$ cat config.mk
export PLATFORM = asap7
export DESIGN_NAME = if_fetch_stage
export DESIGN_NICKNAME = d
export VERILOG_FILES = /design/src/rtl/rv_pipe_pkg.sv /design/src/rtl/pc_register.sv /design/src/rtl/if_fetch_stage.sv
export SDC_FILE = /design/constraint.sdc
export NUM_CORES = 1
export LEC_CHECK = 0
export BUFFER_PORTS_ARGS = -buffer_cell BUFx2_ASAP7_75t_R
export CAP_MARGIN = 20
export CORE_ASPECT_RATIO = 0.75
export CORE_MARGIN = 3
export CORE_UTILIZATION = 31
export CORNER = BC
export CTS_BUF_LIST = BUFx2_ASAP7_75t_R BUFx4_ASAP7_75t_R BUFx8_ASAP7_75t_R
export CTS_CLUSTER_SIZE = 40
export DETAILED_ROUTE_END_ITERATION = 8
export PLACE_DENSITY = 0.63
export SLEW_MARGIN = 20
export SYNTH_ARGS = -nofsm -noshare
export SYNTH_HDL_FRONTEND = slang
export SYNTH_SLANG_ARGS = --single-unit
$ cat constraint.sdc
# times in ps, capacitances in fF
create_clock -name clk -period 270 [get_ports clk]
set_input_delay 54 -clock clk [delete_from_list [all_inputs] [get_ports clk]]
set_output_delay 54 -clock clk [all_outputs]
set_load 1 [all_outputs]
$ cat src/rtl/rv_pipe_pkg.sv
// rv_pipe_pkg: types and constants shared by the pipeline front end.
// IF_MISALIGN_TRAP_EN adds the TRAP fetch state.
`default_nettype none

package rv_pipe_pkg;

  localparam logic [31:0] NOP_INSTR        = 32'h0000_0013;
  localparam logic [31:0] DEFAULT_RESET_PC = 32'h0000_0000;
  localparam logic [31:0] DEFAULT_TRAP_PC  = 32'h0000_0100;

`ifdef IF_MISALIGN_TRAP_EN
  typedef enum logic [1:0] {
    ST_BOOT  = 2'd0,
    ST_RUN   = 2'd1,
    ST_STALL = 2'd2,
    ST_TRAP  = 2'd3
  } fetch_state_t;
`else
  typedef enum logic [1:0] {
    ST_BOOT  = 2'd0,
    ST_RUN   = 2'd1,
    ST_STALL = 2'd2
  } fetch_state_t;
`endif

endpackage

`default_nettype wire

$ cat src/rtl/pc_register.sv
// pc_register: 32-bit program counter with synchronous reset and load enable.
`default_nettype none

module pc_register #(
  parameter logic [31:0] RESET_VAL = 32'h0000_0000
) (
  input  logic        clk,
  input  logic        rst,
  input  logic        load,
  input  logic [31:0] d,
  output logic [31:0] q
);

  always_ff @(posedge clk) begin
    if (rst) begin
      q <= RESET_VAL;
    end else if (load) begin
      q <= d;
    end
  end

endmodule

`default_nettype wire

$ cat src/rtl/if_fetch_stage.sv
// if_fetch_stage: PC sequencing, stall/redirect handling and fetch counting.
// Optional macro IF_MISALIGN_TRAP_EN enables the misaligned-redirect trap.
`default_nettype none

module if_fetch_stage
  import rv_pipe_pkg::*;
#(
  parameter logic [31:0] RESET_PC = DEFAULT_RESET_PC,
  parameter logic [31:0] TRAP_PC  = DEFAULT_TRAP_PC
) (
  input  logic        clk,
  input  logic        Reset,
  input  logic        LE,
  input  logic        Redirect_IN,
  input  logic [31:0] Target_IN,
  input  logic [31:0] Instr_Mem_DATA,
  output logic [31:0] Instr_Mem_ADDR,
  output logic [31:0] Instruction_OUT,
  output logic [31:0] PC_OUT,
  output logic [31:0] PC4_OUT,
  output logic        Valid_OUT,
  output logic        IF_ID_LE_OUT,
  output logic        Flush_OUT,
  output logic [31:0] Fetch_Count_OUT,
  output logic        Misalign_OUT
);

  fetch_state_t state, state_next;
  logic [31:0]  pc, pc_next, pc_plus4;
  logic         pc_load;
  logic         valid;
  logic         misalign_set;
  logic [31:0]  fetch_count;

  pc_register #(.RESET_VAL(RESET_PC)) u_pc (
    .clk  (clk),
    .rst  (Reset),
    .load (pc_load),
    .d    (pc_next),
    .q    (pc)
  );

  assign pc_plus4 = pc + 32'd4;

  always_ff @(posedge clk) begin
    if (Reset) begin
      state <= ST_BOOT;
    end else begin
      state <= state_next;
    end
  end

  always_comb begin
    state_next   = state;
    pc_next      = pc;
    pc_load      = 1'b0;
    valid        = 1'b0;
    misalign_set = 1'b0;
    if (state == ST_BOOT) begin
      state_next = ST_RUN;
    end else if (Redirect_IN) begin
      // Redirect beats stall and normal advance; the wrong-path word is dropped.
      pc_load = 1'b1;
`ifdef IF_MISALIGN_TRAP_EN
      if (Target_IN[1:0] != 2'b00) begin
        pc_next      = TRAP_PC;
        state_next   = ST_TRAP;
        misalign_set = 1'b1;
      end else begin
        pc_next    = Target_IN;
        state_next = ST_RUN;
      end
`else
      pc_next    = {Target_IN[31:2], 2'b00};
      state_next = ST_RUN;
`endif
    end else begin
      case (state)
        ST_RUN, ST_STALL: begin
          if (LE) begin
            valid      = 1'b1;
            pc_load    = 1'b1;
            pc_next    = pc_plus4;
            state_next = ST_RUN;
          end else begin
            state_next = ST_STALL;
          end
        end
        default: state_next = ST_RUN;
      endcase
    end
  end

  always_ff @(posedge clk) begin
    if (Reset) begin
      fetch_count <= 32'd0;
    end else if (valid) begin
      fetch_count <= fetch_count + 32'd1;
    end
  end

`ifdef IF_MISALIGN_TRAP_EN
  logic misalign;

  always_ff @(posedge clk) begin
    if (Reset) begin
      misalign <= 1'b0;
    end else if (misalign_set) begin
      misalign <= 1'b1;
    end
  end

  assign Misalign_OUT = misalign;
`else
  logic unused_cfg;
  assign unused_cfg   = ^{Target_IN[1:0], TRAP_PC, misalign_set};
  assign Misalign_OUT = 1'b0;
`endif

  assign Instr_Mem_ADDR  = pc;
  assign Instruction_OUT = valid ? Instr_Mem_DATA : NOP_INSTR;
  assign PC_OUT          = pc;
  assign PC4_OUT         = pc_plus4;
  assign Valid_OUT       = valid;
  assign IF_ID_LE_OUT    = LE & ~Redirect_IN;
  assign Flush_OUT       = Redirect_IN;
  assign Fetch_Count_OUT = fetch_count;

endmodule

`default_nettype wire

; ---- Word-level counts from Yosys, hierarchy flattened
; Cells that the tools add are included.
[classes]
bitwise_logic = 4
n_eq_ne = 2
add_sub_neg = 2
reduce_logical = 6
n_mux = 14
[ops]
columns = cell, count
row1 = 2-to-1 mux 32 bit, 4
row2 = adder 32 x 1 -> 32 bit (second input constant), 1
row3 = adder 32 x 3 -> 32 bit (second input constant), 1
row4 = 2-to-1 mux 1 bit, 9
row5 = AND reduction 4 bit, 1
row6 = nonzero test 2 bit, 2
row7 = OR reduction 4 bit, 1
row8 = inverter 1 bit, 3
row9 = equality test 2 x 1 -> 1 bit (second input constant), 1
row10 = equality test 2 bit (second input constant), 1
row11 = zero test 2 bit, 1
row12 = 2-to-1 mux 2 bit, 1
row13 = OR reduction 2 bit, 1
row14 = AND 1 bit, 1
[totals]
inputBits = 68
wordCells = 32
reg_bits = 66
output_inout_bits = 164

; ---- Logic depth before layout (Yosys ltp)
; Gate-level depths: netlist of run 1.
[logic_depth]
depth_word = 6
ltp_mapped = 7
depth_no_buf = 5

; ---- Modules after synthesis
; Synthesis of run 1 repeated with hierarchy kept, for this count alone.
[hier_totals]
cells_unflattened = 685
hier_area_um2 = 79.155
[modules_own_cells]
columns = module, seq_area_each_um2, area_per_inst_um2, n_inst, cells_each
row1 = if_fetch_stage, 9.914, 57.139, 1, 514
row2 = pc_register, 9.331, 22.016, 1, 171

; ---- Worst setup path before layout of run 1
; OpenSTA, ideal clock, no wires.
[synth_timing]
path_kind = reg-to-output
startpoint = reg u_pc.q[2]
endpoint = out PC4_OUT[21]
setup_slack_ps = 21.9
t_required_ps = 216.0
path_stages_with_launch = 7
arrival_time_ps = 194.1
n_path_buf = 2
path_cell_list = DFFHQNx1 BUFx4f OR5x1 BUFx6f OR3x2 OR4x1 AND2x2
[synth_between]
elab_chain_cells = 1
[synth_lines]
columns = item, line_no
row1 = "start, declared", pc_register.sv:11  ; output logic [31:0] q
row2 = "start signal, assigned", pc_register.sv:16  ; q <= RESET_VAL;
row3 = "start signal, assigned", pc_register.sv:18  ; q <= d;
row4 = adder 32 x 3 -> 32 bit, if_fetch_stage.sv:43  ; assign pc_plus4 = pc + 32'd4;
row5 = "end, declared", if_fetch_stage.sv:20  ; output logic [31:0] PC4_OUT,
; Every way passes these cells.

; ---- Worst setup path in the final report of run 1
[layout_timing]
startpoint = reg u_pc.q[5]
endpoint = out PC4_OUT[24]
; Same word-level chain as after synthesis.

==> results of run 1 <==
[state kept, by name, indices dropped and copies added (netlist names)]
register	cells
u_pc.q	30
Fetch_Count_OUT	32
state	2
[metrics by stage]
step           area (um2)  setup slack [ps]  power (W)  hold WS, ps  utilization
2_1_floorplan        67.7              21.9   0.000555         46.9            -
3_3_place_gp         83.4              14.5   0.000635         48.4        0.396
3_5_place_dp         83.4              15.0   0.000636         48.9        0.396
4_1_cts              87.6             -22.1   0.000877         23.9        0.416
5_1_grt              88.2             -27.1   0.000899         24.1        0.419
6_report             88.2             -20.7   0.000870         25.8        0.419
[worst max-delay path by stage]
| stage | from | endpoint | cells after the start |
|---|---|---|---|
| floorplan | u_pc.q[2] | PC4_OUT[21] | 6 |
| global placement | u_pc.q[5] | PC4_OUT[29] | 5 |
| detailed placement | u_pc.q[5] | PC4_OUT[29] | 5 |
| CTS | u_pc.q[6] | PC4_OUT[30] | 5 |
| global route | u_pc.q[5] | PC4_OUT[18] | 6 |
| finish | u_pc.q[5] | PC4_OUT[24] | 6 |
[worst max-delay path: cells and delay by family (launching register included)]
kind / cells / cell delay [ps]
AO/OA/AOI/OAI: 1 / 18
buffers and inverters: 2 / 32
flip-flops: 1 / 38
AND/OR/NAND/NOR: 3 / 99
[metal layers]
layer / vias up / track usage / share of wire
M1: 2349 / - / -
M2: 3076 / 0.130 / 0.38
M3: 407 / 0.103 / 0.38
M4: 124 / 0.0481 / 0.15
M5: 0 / 0.0310 / 0.088
M6: 0 / 0 / 0
M7: - / 0 / 0
[cell families after synthesis]
logic type,Yosys count,share of synthesized area
XOR/XNOR,34,0.0811
other,1,0.000649
AO/OA/AOI/OAI,122,0.210
buffers and inverters,147,0.132
AND/OR/NAND/NOR,213,0.299
flip-flops,64,0.277
[cells in the mapped netlist (14+ instances only)]
cell / instances / area [um2]
AOI21x1: 17 / 1.98
OA21x2: 26 / 2.65
OAI21x1: 14 / 1.63
INVx1: 70 / 3.06
AO21x1: 32 / 2.80
BUFx2: 72 / 5.25
NOR2x1: 15 / 1.31
AND3x1: 24 / 2.10
AND2x2: 60 / 5.25
DFFHQNx1: 64 / 18.7
NAND2x1: 20 / 1.75
OR4x1: 23 / 2.35
OR3x1: 34 / 2.97
XNOR2x2: 32 / 5.13
[power groups by stage]
stage	clock (W)	sequential, W	combinational (W)
floorplan	0	0.000403	0.000152
global placement	0	0.000406	0.000229
detailed placement	0	0.000406	0.000229
CTS	0.000243	0.000393	0.000242
global route	0.000252	0.000394	0.000253
finish	0.000238	0.000393	0.000239
[cell type report]
class,count,area (um2)
clock inverters,4,0.248
well taps,92,2.68
fillers,1131,122
repair buffers,278,21.8
inverters,70,3.06
flip-flops and latches,64,18.7
clock buffers,11,1.17
tie cells,7,0.306
multi-input cells,369,40.2
[timing repair]
item                                    CTS  global route
endpoints found under the setup margin   24            54
hold buffers                              0             0
pin swaps                                29            10
setup buffers                            21             6
hold endpoints to repair                  0             0
gates resized for setup                  38             4
==> impl_results.md, run 1 <==
* Final setup fails at 23
* Synth async-reset ratio at 0
* Synth warnings at 1
* Setup TNS at -310 ps
* Total of max-cap violations at 0
* TritonCTS clock tree: built
* Crit-path slowest cell: OR5x1
* Min-Delay Path Class: in -> reg
* Area growth syn-to-layout at 30.9%
* Power per Cell Area at 9860 nW/um2
* M3 WL at 898 um
* Yosys reg bits at 64
* Worst skew pair latency at 47 ps
* Wl on M2 at 891 um
* Pleak at 60.1 nW
* Initial drt markers at 119
* Largest net degree at the start of global routing at 42
* P_int at 0.000610 W
* Die Span Y at 18.8 um
* Drt wl/cell at 2.63 um
* Clock Pin Slew Worst Setup and Hold Paths at 16 ps
* Vias in the first global route at 5379
* Critical Path Source Type: flip-flop
* Count of input and output buffers at 222
* CP Data Required Time at 216 ps
* Mapped cell area at 67.4 um2
* Final period util at 1.08
* ANT nets after route at 0
* Total gr overflow at 0
* Sw power at 0.000260 W
* Worst path most repeated cell: BUFx3
* Vias after detailed routing at 5956
* Vias/cell at 6.65
* Worst Setup Slack, final at -20.7 ps
* Synth Flop Type: DFFHQNx1
* M4 WL post-DR at 359 um
* Worst r2r path cells at 5
* Cts bufs inserted at 9
* Hold Path End: u_pc.q[18]
* Worst Setup End Kind: primary output
* Min cycle time layout at 291 ps
* Max VDD drop at 0.00307 V
* Unrepaired setup endpoints after global routing: yes
* Sw Share at 0.299
* Sequential area share after synthesis at 0.277
* CTS root buf: BUFx4
* Status: complete, but fails checks
* Hold depth at 3
* Relative slew margins at 0.776
* Post-Layout Cell Count at 895
* Post-synthesis cell type count at 36
* DRT Wirelength at 2.36 mm
* Share of cells above drive strength 1 at 0.562
* DP HPWL at 1.96 mm
* Register-to-register setup slack at 37 ps
* Placed insts at 853
* Global Route Usage Sum at 0.0630
* H-tree depth at 3
* Die area at 432 um2
* Min-Delay Startpoint: Target_IN[18]
* Starting density of the core at 0.320
* Max-slew violation count at 0
* Syn avg cell area at 0.116 um2
* Inserted Diodes at 0
* Fmax at 3.44 GHz
* Slowest stage delay, CP at 48 ps
* # rows at 46
* Clk buf depth at 2
* Worst r2r src: Fetch_Count_OUT[4]
* I/O pin count at 232
* Logic gate share of total power at 0.274
* Core ar. at 211 um2
* Max Clock Skew at 3.03 ps
* Router iterations before antenna repair at 4
* CP Cell Sequence: OR5x1 -> OR4x2 -> BUFx3 -> OA31x2 -> NOR2x1 -> BUFx3
* Crit path max fanout at 5
* Commonest cells after routing, fill and taps aside: 199 x BUFx2, 73 x BUFx3, 70 x INVx1, 61 x DFFHQNx1, 58 x AND2x2
* Fin. Hold Viols at 0
* NumNets Final at 867
* Global-route wire length before repair at 3.34 mm
* CP Data Arrival Time at 237 ps
* Reg power frac at 0.452
* Clk network pwr share at 0.274
* Clock sink count at 64
* Failing checks: negative setup slack
* CP Class: reg -> out
* Post-Synthesis Cells at 581
* Commonest non-fill, non-tap cell in the layout: BUFx2
* Worst-Margin Slew at 71.7 ps
* Worst R2R End: Fetch_Count_OUT[24]
* GP Congestion at 0.577
* Die width at 23.0 um
* # DRC at 0
Power figures use the tool's default switching activity.
==> run 2, diff against run 1 <==
--- a/config.mk
+++ b/config.mk
@@ -15,6 +15,7 @@
 export CTS_CLUSTER_SIZE = 40
 export DETAILED_ROUTE_END_ITERATION = 8
 export PLACE_DENSITY = 0.63
+export RECOVER_POWER = 50
 export SLEW_MARGIN = 20
 export SYNTH_ARGS = -nofsm -noshare
 export SYNTH_HDL_FRONTEND = slang
==> constraint.sdc (replaced) <==
# times in ps, capacitances in fF
create_clock -name clk -period 290 [get_ports clk]
set_input_delay 58 -clock clk [delete_from_list [all_inputs] [get_ports clk]]
set_output_delay 58 -clock clk [all_outputs]
set_load 1 [all_outputs]
==> impl_results.md, run 2 (synthesized netlist as in run 1, its figures left out) <==
* I/O pin count at 232 (unchanged)
* Initial drt markers at 102 (-14%)
* Max-slew violation count at 0 (unchanged)
* Min cycle time layout at 292 ps
* Crit-path slowest cell: OR5x1
* Vias after detailed routing at 5911 (-0.76%)
* Count of input and output buffers at 222 (unchanged)
* Fin. Hold Viols at 0 (unchanged)
* Max Clock Skew at 2.69 ps (-0.341 ps)
* Hold depth at 3 (unchanged)
* Clock Pin Slew Worst Setup and Hold Paths at 16 ps (about the same)
* Slowest stage delay, CP at 47 ps (-2 ps)
* Total gr overflow at 0 (unchanged)
* TritonCTS clock tree: built
* Worst-Margin Slew at 116 ps (+44.6 ps)
* Worst r2r src: u_pc.q[3]
* Worst Setup End Kind: primary output
* NumNets Final at 865 (-0.23%)
* Power per Cell Area at 9220 nW/um2 (-6.4%)
* H-tree depth at 3 (unchanged)
* Critical Path Source Type: flip-flop
* CTS root buf: BUFx4
* Post-CTS Hold Buffers at 0 (unchanged)
* Pleak at 59.5 nW (-1.1%)
* # DRC at 0 (unchanged)
* Area growth syn-to-layout at 30.4%
* Placed insts at 845 (-0.94%)
* ANT nets after route at 0 (unchanged)
* Die width at 23.0 um (unchanged)
* Commonest non-fill, non-tap cell in the layout: BUFx2
* Final period util at 1.01
* Vias in the first global route at 5356 (-0.43%)
* DRT Wirelength at 2.34 mm (-0.89%)
* Status: complete, but fails checks
* Total of max-cap violations at 0 (unchanged)
* CP Data Arrival Time at 234 ps (-2 ps)
* Cts bufs inserted at 9 (unchanged)
* Worst skew pair latency at 47 ps (about the same)
* Register-to-register setup slack at 54 ps (+18 ps)
* Starting density of the core at 0.320 (unchanged)
* Post-Layout Cell Count at 894 (-0.11%)
* Clk buf depth at 2 (unchanged)
* Die area at 432 um2 (unchanged)
* Failing checks: negative setup slack
* Max VDD drop at 0.00259 V (-15%)
* CP Cell Sequence: OR5x1 -> OR4x2 -> BUFx6f -> OA31x2 -> NOR2x1 -> BUFx3
* Worst Setup Slack, final at -2.19 ps (+18.5 ps)
* Fmax at 3.42 GHz
* Core ar. at 211 um2 (unchanged)
* Commonest cells after routing, fill and taps aside: 219 x BUFx2, 70 x INVx1, 63 x DFFHQNx1, 58 x AND2x2, 55 x BUFx3
* Unrepaired setup endpoints after global routing: yes
* Router iterations before antenna repair at 4 (unchanged)
* Die Span Y at 18.8 um (unchanged)
* Largest register FFs at 32 (unchanged)
* GP Congestion at 0.574 (-0.50%)
* Delay-heaviest family, CP: simple AND/OR/NAND/NOR gates
* CP Data Required Time at 232 ps (+16 ps)
* Crit path buffers/inverters at 2 (unchanged)
* Hold Path End: u_pc.q[20]
* CP Class: reg -> out
* Inserted Diodes at 0 (unchanged)
* Largest net degree at the start of global routing at 36 (-14%)
* Crit path max fanout at 5 (unchanged)
* Vias/cell at 6.61 (-0.64%)
* Worst R2R End: u_pc.q[29]
* DP HPWL at 1.93 mm (-1.3%)
* Worst slack, placed at 28.8 ps (+13.8 ps)
* Final setup fails at 5 (-78%)
* Drt wl/cell at 2.61 um (-0.78%)
* Min-Delay Path Class: in -> reg
* Share of cells above drive strength 1 at 0.559 (-0.00304)
* Min-Delay Startpoint: Target_IN[20]
* Clock sink count at 64 (unchanged)
* Worst r2r path cells at 9 (+4)
* Global-route wire length before repair at 3.31 mm (-0.72%)
* Relative slew margins at 0.637 (-0.139)
* Global Route Usage Sum at 0.0623 (-0.000624)
* Filler Cell Count at 1113 (-1.6%)
* # rows at 46 (unchanged)
run 2: changes by cell type in the layout (fill, tap and decap cells not counted), moves of 2 or more:
cell	previous run	this run
AND3x4	0	2
BUFx2	199	219
BUFx3	73	55
DFFHQNx1	61	63
DFFHQNx2	3	1
INVx2	3	1
run 2: cell type report:
type | instances | area [um2] | area share
clock inverter | 3 | 0.204 | 0.00232
multi-input combinational | 369 | 40.4 | 0.459
tie | 7 | 0.306 | 0.00348
inverter | 70 | 3.06 | 0.0348
timing repair buffer | 276 | 21.3 | 0.242
clock buffer | 13 | 1.31 | 0.0149
tap | 92 | 2.68 | 0.0305
sequential | 64 | 18.7 | 0.212
run 2: worst max path at each step:
stage                   start           to  slack, ps  depth (start not counted)
floorplan           u_pc.q[2]  PC4_OUT[21]         38                          6
global placement    u_pc.q[5]  PC4_OUT[26]         29                          5
detailed placement  u_pc.q[5]  PC4_OUT[26]         29                          5
CTS                 u_pc.q[6]  PC4_OUT[26]         -3                          5
global route        u_pc.q[3]  PC4_OUT[24]        -10                          6
finish              u_pc.q[3]  PC4_OUT[24]         -2                          6
run 2: per-layer routing:
layer	track usage	share of wire	up-vias	routed length [um]
M3	0.106	0.39	412	918
M1	-	-	2345	-
M5	0.0270	0.075	0	175
M2	0.129	0.38	3031	880
M7	0	0	-	0
M4	0.0460	0.15	123	362
M6	0	0	0	0
run 2: repair_timing:
action | in CTS | in global routing
pin swaps | 20 | 11
endpoints found under the setup margin | 20 | 21
gates resized for setup | 24 | 13
setup buffers | 30 | 3
run 2: worst register-to-register path, delay by kind of cell, from the launching register on:
kind	cells	stage delay, ps
AO/OA/AOI/OAI	2	41
AND/OR/NAND/NOR	3	104
flip-flops	1	39
buffers and inverters	4	51
run 2: power breakdown:
part | internal (W) | total, W | switching (W)
sequential | 0.000349 | 0.000367 | 0.0000180
clock | 0.000107 | 0.000229 | 0.000122
combinational | 0.000115 | 0.000215 | 0.000100
run 2: through the flow:
step / TNS (ps) / total power (W) / hold slack, ps / utilization / area (um2)
after floorplan: 0 / 0.000517 / 46.9 / - / 67.7
after global placement: 0 / 0.000589 / 48.2 / 0.392 / 82.6
after detailed placement: 0 / 0.000590 / 48.7 / 0.392 / 82.6
after CTS: -13.1 / 0.000818 / 27.9 / 0.417 / 87.8
after global routing: -141 / 0.000839 / 26.5 / 0.417 / 87.9
final: -5.89 / 0.000811 / 30.1 / 0.417 / 87.9
==> run 3, diff against run 2 <==
==> constraint.sdc (replaced) <==
# times in ps, capacitances in fF
create_clock -name clk -period 290 [get_ports clk]
set_input_delay 58 -clock clk [delete_from_list [all_inputs] [get_ports clk]]
set_output_delay 58 -clock clk [all_outputs]
set_load 10 [all_outputs]
==> impl_results.md, run 3 (synthesized netlist as in run 1, its figures left out) <==
* Final setup fails at 29 (+24)
* Commonest cells after routing, fill and taps aside: 210 x BUFx2, 70 x INVx1, 62 x DFFHQNx1, 58 x AND2x2, 37 x BUFx3
* Hold depth at 3 (unchanged)
* Min-Delay Path Class: in -> reg
* Die width at 23.0 um (unchanged)
* Vias in the first global route at 5338 (-0.34%)
* H-tree depth at 3 (unchanged)
* Power per Cell Area at 11200 nW/um2 (+21%)
* Clk buf depth at 2 (unchanged)
* NumNets Final at 861 (-0.46%)
* Global Route Usage Sum at 0.0623 (about the same)
* TritonCTS clock tree: built
* Critical Path Source Type: flip-flop
* Total gr overflow at 0 (unchanged)
* CP Class: reg -> out
* # DRC at 0 (unchanged)
* Die Span Y at 18.8 um (unchanged)
* CP Data Required Time at 232 ps (about the same)
* Total of max-cap violations at 0 (unchanged)
* Cts bufs inserted at 9 (unchanged)
* Clock sink count at 64 (unchanged)
* Min cycle time layout at 305 ps (+13.0 ps)
* Crit path max fanout at 6 (+1)
* DRT Wirelength at 2.33 mm (-0.17%)
* Initial drt markers at 150 (+47%)
* # rows at 46 (unchanged)
* Starting density of the core at 0.320 (unchanged)
* Core ar. at 211 um2 (unchanged)
* Max-slew violation count at 0 (unchanged)
* Min-Delay Startpoint: Target_IN[18]
* Hold_ws at 28.0 ps (-2.15 ps)
* Final period util at 1.05 (+0.0450)
* Fin. Hold Viols at 0 (unchanged)
* Clock Pin Slew Worst Setup and Hold Paths at 18 ps (+2 ps)
* Share of cells above drive strength 1 at 0.561 (+0.00280)
* Relative slew margins at 0.694 (+0.0579)
* CTS root buf: BUFx4
* Unrepaired setup endpoints after global routing: yes
* Pleak at 61.0 nW (+2.7%)
* Worst Setup End Kind: primary output
* Worst-Margin Slew at 97.8 ps (-18.5 ps)
* Max VDD drop at 0.00219 V (-16%)
* Worst Setup Slack, final at -15.2 ps (-13.0 ps)
* Count of input and output buffers at 222 (unchanged)
* I/O pin count at 232 (unchanged)
* Status: complete, but fails checks
* Vias/cell at 6.51 (-1.5%)
* CP Data Arrival Time at 247 ps (+13 ps)
* Worst r2r src: Fetch_Count_OUT[5]
* Placed insts at 853 (+0.95%)
* GP Congestion at 0.561 (-2.3%)
* Commonest non-fill, non-tap cell in the layout: BUFx2
* ANT nets after route at 0 (unchanged)
* DP HPWL at 1.91 mm (-1.3%)
* Area growth syn-to-layout at 32.5%
* Failing checks: negative setup slack
* Worst r2r path cells at 5 (-4)
* Vias after detailed routing at 5796 (-1.9%)
* M3 WL at 860 um (-6.3%)
* Wl on M2 at 918 um (+4.3%)
* Fmax at 3.28 GHz (-4.3%)
* M4 WL post-DR at 369 um (+1.9%)
* Max Clock Skew at 3.30 ps (+0.610 ps)
* Global-route wire length before repair at 3.31 mm (about the same)
* Post-Layout Cell Count at 890 (-0.45%)
* Inserted Diodes at 0 (unchanged)
* Largest net degree at the start of global routing at 38 (+5.6%)
* Die area at 432 um2 (unchanged)
* Post-CTS Hold Buffers at 0 (unchanged)
* Worst Setup SP: u_pc.q[5]
* Router iterations before antenna repair at 4 (unchanged)
* Largest register FFs at 32 (unchanged)
* Filler Cell Count at 1100 (-1.2%)
* Drt wl/cell at 2.62 um (+0.28%)
* Worst skew pair latency at 48 ps (about the same)
## run 3: where the power goes
part           internal, W  switching, W  leakage (nW)
Clock             0.000132      0.000123          1.33
Combinational     0.000129      0.000249          49.2
Sequential        0.000350     0.0000162          10.6
## run 3: metal layers
layer	share of wire	vias to the layer above	track usage
M7	0	-	0
M6	0	0	0
M5	0.079	0	0.0286
M4	0.16	116	0.0488
M3	0.37	371	0.0991
M2	0.39	2973	0.133
M1	-	2336	-
## run 3: path summary, 6_finish.rpt
check	endpoint	slack [ps]
setup / recovery	PC4_OUT[18]	-15
hold / removal	u_pc.q[18]	28
setup reg to reg	Fetch_Count_OUT[24]	53
hold reg to reg	Fetch_Count_OUT[3]	49
## run 3: layout make-up
| cell class | count | area, um2 | share of cell area |
|---|---|---|---|
| clock buffer | 14 | 1.59 | 0.0178 |
| clock inverter | 2 | 0.146 | 0.00163 |
| inverter | 70 | 3.06 | 0.0343 |
| multi-input combinational | 369 | 40.4 | 0.453 |
| sequential | 64 | 18.7 | 0.209 |
| tap | 92 | 2.68 | 0.0300 |
| tie | 7 | 0.306 | 0.00343 |
| timing repair buffer | 272 | 22.4 | 0.251 |
## run 3: what timing repair did
item | 4_1_cts | 5_1_grt
pin swaps | 21 | 15
gates resized for setup | 80 | 8
cloned | 0 | 0
setup endpoints to repair | 22 | 37
setup buffers | 16 | 6
## run 3: per-stage QoR
stage	power (W)	setup TNS, ps	worst slack [ps]	area [um2]	utilization
floorplan	0.000664	-5.07	-4.99	67.7	-
global placement	0.000742	0	16.2	83.4	0.396
detailed placement	0.000742	0	16.3	83.4	0.396
CTS	0.00101	-238	-18.9	88.9	0.422
global route	0.00103	-725	-22.3	89.3	0.424
finish	0.000999	-208	-15.2	89.3	0.424
## run 3: critical path, stage by stage (launching register included)
cell,delay (ps)
DFFHQNx1,44
OR5x2,47
OR4x2,42
BUFx6f,19
OA21x2,19
NOR2x1,9
BUFx6f,17
